==> src/rtl/stk_pipe_mem_seq.sv <==
// Per-bank request sequencer for the stack line memory: drives the head/tail/data SRAMs
// in lock-step and returns tagged read data through a credit-managed response FIFO.
module stk_pipe_mem_seq #(
    parameter int LINE_W    = 10,
    parameter int DAT_W     = 128,
    parameter int TAG_W     = 4,
    parameter int RSP_DEPTH = 2
) (
    input  logic              clk,
    input  logic              arst,

    input  logic              i_cmd_vld,
    output logic              o_cmd_rdy,
    input  logic              i_cmd_wr,
    input  logic [2:0]        i_cmd_wen,
    input  logic [LINE_W-1:0] i_cmd_addr,
    input  logic [LINE_W-1:0] i_cmd_head,
    input  logic [LINE_W-1:0] i_cmd_tail,
    input  logic [DAT_W-1:0]  i_cmd_dat,
    input  logic [TAG_W-1:0]  i_cmd_tag,

    output logic              o_rsp_vld,
    input  logic              i_rsp_rdy,
    output logic [TAG_W-1:0]  o_rsp_tag,
    output logic [LINE_W-1:0] o_rsp_head,
    output logic [LINE_W-1:0] o_rsp_tail,
    output logic [DAT_W-1:0]  o_rsp_dat,

    output logic              o_head_ce,
    output logic              o_head_oe,
    output logic [LINE_W-1:0] o_head_addr,
    output logic [LINE_W-1:0] o_head_din,
    input  logic [LINE_W-1:0] i_head_dout,

    output logic              o_tail_ce,
    output logic              o_tail_oe,
    output logic [LINE_W-1:0] o_tail_addr,
    output logic [LINE_W-1:0] o_tail_din,
    input  logic [LINE_W-1:0] i_tail_dout,

    output logic              o_dat_ce,
    output logic              o_dat_oe,
    output logic [LINE_W-1:0] o_dat_addr,
    output logic [DAT_W-1:0]  o_dat_din,
    input  logic [DAT_W-1:0]  i_dat_dout,

    output logic              o_idle
);

    localparam int PTR_W = (RSP_DEPTH > 1) ? $clog2(RSP_DEPTH) : 1;
    localparam int CNT_W = $clog2(RSP_DEPTH + 1);
    localparam int ENT_W = TAG_W + 2 * LINE_W + DAT_W;

    logic [CNT_W-1:0] r_credits;
    logic [CNT_W-1:0] r_fifo_cnt;
    logic [PTR_W-1:0] r_wr_ptr;
    logic [PTR_W-1:0] r_rd_ptr;
    logic             r_inflight_p1;
    logic [TAG_W-1:0] r_tag_p1;
    logic [ENT_W-1:0] r_fifo_mem [RSP_DEPTH];

    logic             w_acc;
    logic             w_rd_acc;
    logic             w_wr_acc;
    logic             w_push;
    logic             w_pop;
    logic [2:0]       w_ce;
    logic [ENT_W-1:0] w_rsp_ent;

    function automatic logic [PTR_W-1:0] ptr_next(input logic [PTR_W-1:0] ptr);
        if (ptr == PTR_W'(RSP_DEPTH - 1))
            return '0;
        else
            return ptr + PTR_W'(1);
    endfunction

    // Stage 0: command accept and combinational SRAM drive
    assign o_cmd_rdy = (r_credits != '0);
    assign w_acc     = i_cmd_vld & o_cmd_rdy;
    assign w_rd_acc  = w_acc & ~i_cmd_wr;
    assign w_wr_acc  = w_acc & i_cmd_wr;

    always_comb begin
        w_ce = 3'b000;
        if (w_rd_acc)
            w_ce = 3'b111;
        else if (w_wr_acc)
            w_ce = i_cmd_wen;
    end

    // Address and write data are forced to 0 whenever the matching ce is low.
    assign o_head_ce   = w_ce[0];
    assign o_head_oe   = w_rd_acc;
    assign o_head_addr = w_ce[0] ? i_cmd_addr : '0;
    assign o_head_din  = (w_ce[0] & w_wr_acc) ? i_cmd_head : '0;

    assign o_tail_ce   = w_ce[1];
    assign o_tail_oe   = w_rd_acc;
    assign o_tail_addr = w_ce[1] ? i_cmd_addr : '0;
    assign o_tail_din  = (w_ce[1] & w_wr_acc) ? i_cmd_tail : '0;

    assign o_dat_ce    = w_ce[2];
    assign o_dat_oe    = w_rd_acc;
    assign o_dat_addr  = w_ce[2] ? i_cmd_addr : '0;
    assign o_dat_din   = (w_ce[2] & w_wr_acc) ? i_cmd_dat : '0;

    // Stage 1: SRAM data lands, pushed into the response FIFO
    assign w_push = r_inflight_p1;
    assign w_pop  = o_rsp_vld & i_rsp_rdy;

    always_ff @(posedge clk or posedge arst) begin
        if (arst) begin
            r_inflight_p1 <= 1'b0;
            r_credits     <= CNT_W'(RSP_DEPTH);
            r_fifo_cnt    <= '0;
            r_wr_ptr      <= '0;
            r_rd_ptr      <= '0;
        end else begin
            r_inflight_p1 <= w_rd_acc;
            r_credits     <= r_credits + CNT_W'(w_pop) - CNT_W'(w_rd_acc);
            r_fifo_cnt    <= r_fifo_cnt + CNT_W'(w_push) - CNT_W'(w_pop);
            if (w_push)
                r_wr_ptr <= ptr_next(r_wr_ptr);
            if (w_pop)
                r_rd_ptr <= ptr_next(r_rd_ptr);
        end
    end

    // Credits bound the number of outstanding reads, so a push never finds the FIFO full.
    always_ff @(posedge clk) begin
        if (w_rd_acc)
            r_tag_p1 <= i_cmd_tag;
        if (w_push)
            r_fifo_mem[r_wr_ptr] <= {r_tag_p1, i_head_dout, i_tail_dout, i_dat_dout};
    end

    // Stage 2: FIFO head presented; payload masked to 0 while empty
    assign o_rsp_vld = (r_fifo_cnt != '0);
    assign w_rsp_ent = o_rsp_vld ? r_fifo_mem[r_rd_ptr] : '0;

    assign o_rsp_tag  = w_rsp_ent[ENT_W-1 -: TAG_W];
    assign o_rsp_head = w_rsp_ent[2*LINE_W+DAT_W-1 -: LINE_W];
    assign o_rsp_tail = w_rsp_ent[LINE_W+DAT_W-1 -: LINE_W];
    assign o_rsp_dat  = w_rsp_ent[DAT_W-1:0];

    assign o_idle = ~r_inflight_p1 & (r_fifo_cnt == '0);

endmodule

==> config.mk <==
export PLATFORM = ihp-sg13g2
export DESIGN_NAME = stk_pipe_mem_seq
export DESIGN_NICKNAME = d
export VERILOG_FILES = /design/src/rtl/stk_pipe_mem_seq.sv
export SDC_FILE = /design/constraint.sdc
export NUM_CORES = 1
export LEC_CHECK = 0
export ABC_CLOCK_PERIOD_IN_PS = 1100
export BUFFER_PORTS_ARGS = -buffer_cell sg13g2_buf_4
export CORE_UTILIZATION = 51
export DETAILED_ROUTE_END_ITERATION = 8
export PLACE_DENSITY = 0.83
export SLEW_MARGIN = 20
export SYNTH_ARGS = -nofsm -noshare
export SYNTH_HDL_FRONTEND = slang
export SYNTH_SLANG_ARGS = --single-unit
export TNS_END_PERCENT = 30
==> constraint.sdc <==
create_clock -name clk -period 1.1 [get_ports clk]
set_input_delay 0.11 -clock clk [delete_from_list [all_inputs] [get_ports clk]]
set_output_delay 0.11 -clock clk [all_outputs]
set_load 0.03 [all_outputs]
# After elaboration in Yosys (flattened, before gate mapping)
# Memories as Yosys holds them, arrays and structs flattened.
# Cells that the tools add are included.
[op_classes] n_addsub=6 mux=13 n_bitwise=10 n_reduce_logical=3
[ops] op="152-bit two-way mux" n=1
[ops] op="128-bit two-way mux" n=1
[ops] op="10-bit two-way mux" n=5
[ops] op="1-bit AND" n=8
[ops] op="3-bit two-way mux" n=2
[ops] op="2-bit by 1-bit adder with 2-bit output" n=2
[ops] op="1-bit two-way mux" n=4
[ops] op="2-bit nonzero test" n=2
[ops] op="2-bit by 1-bit subtractor with 2-bit output" n=2
[ops] op="1-bit adder, second input constant" n=2
[ops] op="2-bit logical NOT" n=1
[ops] op="1-bit NOT" n=2
[word_totals] regBits=11 ramBits=304 inputBits=318 output_inout_bits=339 elab_cells=39 memories=1
[memory_table] memory="r_fifo_mem" words=2 width=152 rd=1 rd_ports_with_merged_regs=0 write_ports=1 line_no="60" source="logic [ENT_W-1:0] r_fifo_mem [RSP_DEPTH];"

# Longest topological paths before layout
[depth] ltp_word=7 depth_mapped=7 ltp_nobuf=3

# Worst setup path after synthesis
# No wires, ideal clock.
[synth_timing] kind="reg2out" start="register r_credits[0]" end="output o_dat_din[100]" t_arrival_ns=0.953 t_required_ns=0.990 slack_ns=0.037 path_stages_with_launch=8 path_buffers=4 cell_sequence="dfrbpq_1 nand2b_2 buf_8 and4_1 buf_8 buf_16 buf_16 and2_1"
[synth_between] elab_chain_cells=7 word_cells_on_any_way=8 cone_classes="3 x mux; 4 x bitwise; 1 x reduce/logical"
[synth_rtl] item="start, declared" line_no="54" source="logic [CNT_W-1:0] r_credits;"
[synth_rtl] item="start signal, assigned" line_no="114" source="r_credits <= CNT_W'(RSP_DEPTH);"
[synth_rtl] item="start signal, assigned" line_no="120" source="r_credits <= r_credits + CNT_W'(w_pop) - CNT_W'(w_rd_acc);"
[synth_rtl] item="2-bit nonzero test *" line_no="78" source="assign o_cmd_rdy = (r_credits != '0);"
[synth_rtl] item="net o_cmd_rdy" line_no="13" source="output logic o_cmd_rdy,"
[synth_rtl] item="1-bit AND *" line_no="79" source="assign w_acc = i_cmd_vld & o_cmd_rdy;"
[synth_rtl] item="1-bit AND" line_no="81" source="assign w_wr_acc = w_acc & i_cmd_wr;"
[synth_rtl] item="3-bit two-way mux" line_no="87" source="else if (w_wr_acc)"
[synth_rtl] item="3-bit two-way mux" line_no="85" source="if (w_rd_acc)"
[synth_rtl] item="1-bit AND *" line_no="105" source="assign o_dat_din = (w_ce[2] & w_wr_acc) ? i_cmd_dat : '0;"
[synth_rtl] item="128-bit two-way mux *" line_no="105"
[synth_rtl] item="end, declared" line_no="44" source="output logic [DAT_W-1:0] o_dat_din,"
# The timed path passes the listed nets; every way through them passes the cells marked *.

# Worst setup path after layout
[layout_timing] start="register r_credits[0]" end="output o_dat_din[16]"
[layout_between] elab_chain_cells=7 word_cells_on_any_way=8 cone_classes="3 x mux; 4 x bitwise; 1 x reduce/logical"
[layout_rtl] item="2-bit nonzero test *" line_no="78"
[layout_rtl] item="1-bit AND *" line_no="79"
[layout_rtl] item="1-bit AND" line_no="81"
[layout_rtl] item="3-bit two-way mux" line_no="87"
[layout_rtl] item="3-bit two-way mux" line_no="85"
[layout_rtl] item="1-bit AND *" line_no="105"
[layout_rtl] item="128-bit two-way mux *" line_no="105"
# Mark *: on every way between the ends. The rest lies on a longest branch, timed or not.

==> metrics.csv <==
metric,value,unit
Pwr Density,1060,nW/µm²
All-Layer GR Usage,18.3,%
Hold Path Depth,4,
GR Layer Usage Metal2,45.8,%
Synth area leaders,"dfrbpq_1 (54%), mux2_1 (20%), and2_1 (5.7%)",
CTS root buf,buf_8,
synth unique cells,26,
Final min period,1.41,ns
Num CTS Buffers,49,
RSZ-0062 raised after global routing,true,
Via density,6.64,
IO Count,657,
share of cells above drive strength 1,41.6,%
worst-margin pin slew,0.364,ns
XOR/XNOR Fraction of Synth Area,0.203,%
Final Hold Fails,0,
die area,73900,µm²
DR iter-0 viols,1772,
# DRC,0,
die width,272,µm
Tapcells,0,
Die H,272,µm
Setup Skew,0.0139,ns
Clock Path Buffers,3,
initial antenna violation count,0,
Worst-Skew Late Latency,0.32,ns
first-pass GRT wire length,149,mm
Max Clk Rate,0.712,GHz
wire per inst,47.8,µm
"Arr. time, crit path",1.30,ns
total number of vias,17757,
Setup Viol. Count Final,339,
final worst slack,-0.305,ns
worst min-delay path category,in2reg,
largest family of logic cells by synthesized area,multiplexers,
Worst VDD drop,32.4,mV
R2R depth,4,
H-tree depth,3,
post-route non-filler standard cell count,2673,
Post-DP HPWL,69.2,mm
"Slew Viols, Final",0,
Simple-Gate Fraction of Synth Area,15.3,%
Yosys top cell area share,53.9,%
Clock Power Share,17.8,%
GRT overflow,0,
status,finished with violations,
FILL cells,904,
Antenna Cells,0,
cell taking the most area after synthesis,dfrbpq_1,
sw frac,27.6,%
post-synthesis sequential area ratio,53.9,%
Synth Register Bits,315,
complex-gate fraction of the synthesized area,4.95,%
first-pass detailed-route iteration total,5,
failing checks,negative setup slack,
multiplexer area fraction after synthesis,19.6,%
Worst EP required,0.99,ns
Final Cycle Share,128,%
share of power burned in combinational logic,34.5,%
critical path startpoint category,flop,
Crit Path Class,reg2out,
max cap viols,0,
row cnt,62,
share of power burned in registers,47.8,%
Routed Antenna Nets,0,
placeable core region,55300,µm²
IO Port Bufs,656,
Post-Syn Area,28600,µm²
largest net degree at the start of global routing,9,
NetSw,15000,µW
clk slew on worst S/H paths,0.03,ns
vias in the first global route,16499,
hold_ws,0.0681,ns
CTS tree,done,
Sink Count,315,
Slew HR,85.5,%
Metal3 Usage GRT,26.9,%
Placed Cells,2459,
effective utilization at floorplan,51.7,%
Int Pwr,39400,µW
pins over their fanout limit,0,
Post-Syn Area per Cell,20.3,µm²
Area growth syn-to-layout,79.1,%
Ys Warns,1,
routability cong.,0.742,
Cells after Synth,1411,
Critical Path Fanout Max,8,
Layout Nets,2992,
Pleak,1.09,µW
Metal4 global-route usage,1.99,%
gr busiest metal,Metal2,
CP Capture Type,primary output,
Routed WL,128,mm
==> final cells by class <==
cell class	instances	area (µm²)	area share (%)
Tie cell	308	2240	4.36
Clock buffer	50	2070	4.04
Inverter	3	29.0	0.0566
Timing Repair Buffer	1019	19000	37.1
Sequential cell	315	15400	30.1
Multi-Input combinational cell	978	12500	24.3
==> metal layers <==
metal	wire, µm	up-vias
Metal5	657	-
Metal4	13500	38
Metal3	50500	1494
Metal2	63000	9008
Metal1	-	7217
==> sequential cells by signal, indices dropped and copies added, names as in the netlist <==
name           cells
r_credits          2
r_fifo_cnt         2
r_fifo_mem       304
r_inflight_p1      1
r_rd_ptr           1
r_tag_p1           4
r_wr_ptr           1
==> worst max-delay path, stage by stage (launching register included) <==
cell	delay, ns
dfrbpq_1	0.18
nand2b_2	0.11
and4_1	0.16
buf_8	0.12
buf_16	0.10
buf_8	0.08
and2_1	0.13
buf_8	0.11
==> Yosys cell counts <==
master    instances
nand2b_1        156
nand2_1         154
and4_1            3
and3_1            4
xnor2_1           3
or4_1             1
buf_2            36
and2_1          179
nor3_1            1
inv_1             3
a21oi_1         154
nand2b_2          1
buf_1            33
dfrbpq_1        315
buf_4            18
tiehi             1
buf_8            16
xor2_1            1
nor2b_1           3
buf_16           11
nand3_1           1
nand4_1           1
nor2b_2           1
o21ai_1           2
mux2_1          309
nor2_1            4
==> power by group through the flow <==
| stage | Clock [µW] | Combinational (µW) | Sequential [µW] |
|---|---|---|---|
| finish | 9660 | 18800 | 26000 |
| global route | 9930 | 19400 | 26300 |
| floorplan | 0 | 8050 | 24400 |
| CTS | 9310 | 14300 | 25100 |
| global placement | 0 | 11700 | 24900 |
| detailed placement | 0 | 12100 | 25200 |
==> per-stage QoR <==
stage          util [%]  setup slack, ns  setup TNS [ns]  cell area, µm²  power, µW
5_1_grt            92.6           -0.372          -88.80           51300      55600
3_3_place_gp       74.1          -0.0631         -0.0631           41000      36700
3_5_place_dp       74.1          -0.0566          -0.979           41000      37300
6_report           92.6           -0.305          -64.98           51300      54400
4_1_cts            87.8           -0.274          -63.52           48600      48800
2_1_floorplan         -           0.0374               0           30800      32500
==> final timing paths <==
check	startpoint	slack, ns	endpoint
max	r_credits[0]	-0.31	o_dat_din[16]
min	i_rsp_rdy	0.07	r_fifo_cnt[1]
max reg2reg	r_fifo_cnt[1]	-0.12	r_credits[1]
min reg2reg	r_fifo_mem[1][11]	0.32	r_fifo_mem[1][11]
max in group asynchronous	arst	0.83	r_inflight_p1
min in group asynchronous	arst	0.24	r_fifo_cnt[0]
==> placed cells by master (no fill, tap or decap), types with 63 or more instances in the layout <==
cell type,Yosys,final
buf_4,18,394
buf_8,16,367
mux2_1,309,309
dfrbpq_1,315,313
nand2b_1,156,149
a21oi_2,0,144
buf_16,11,80
dlygate4sd3_1,0,152
nand2_1,154,141
and2_2,0,63
and2_1,179,116
tiehi,1,308
==> logic make-up (layout without fill, tap and decap cells) <==
group / Yosys count / in the layout
simple gates: 509 / 509
xor+xnor: 4 / 4
mux: 309 / 309
compound gates: 156 / 156
other cells: 1 / 308
flops: 315 / 315
buf+inv: 117 / 1072
==> repair_timing <==
item                                    4_1_cts  5_1_grt
endpoints found under the hold margin       289        0
pin swaps                                   155      106
endpoints found under the setup margin      344      447
setup buffers                                 6        6
hold buffers                                152        0
resized for setup                           397      347
(Power assumes the default switching activity.)
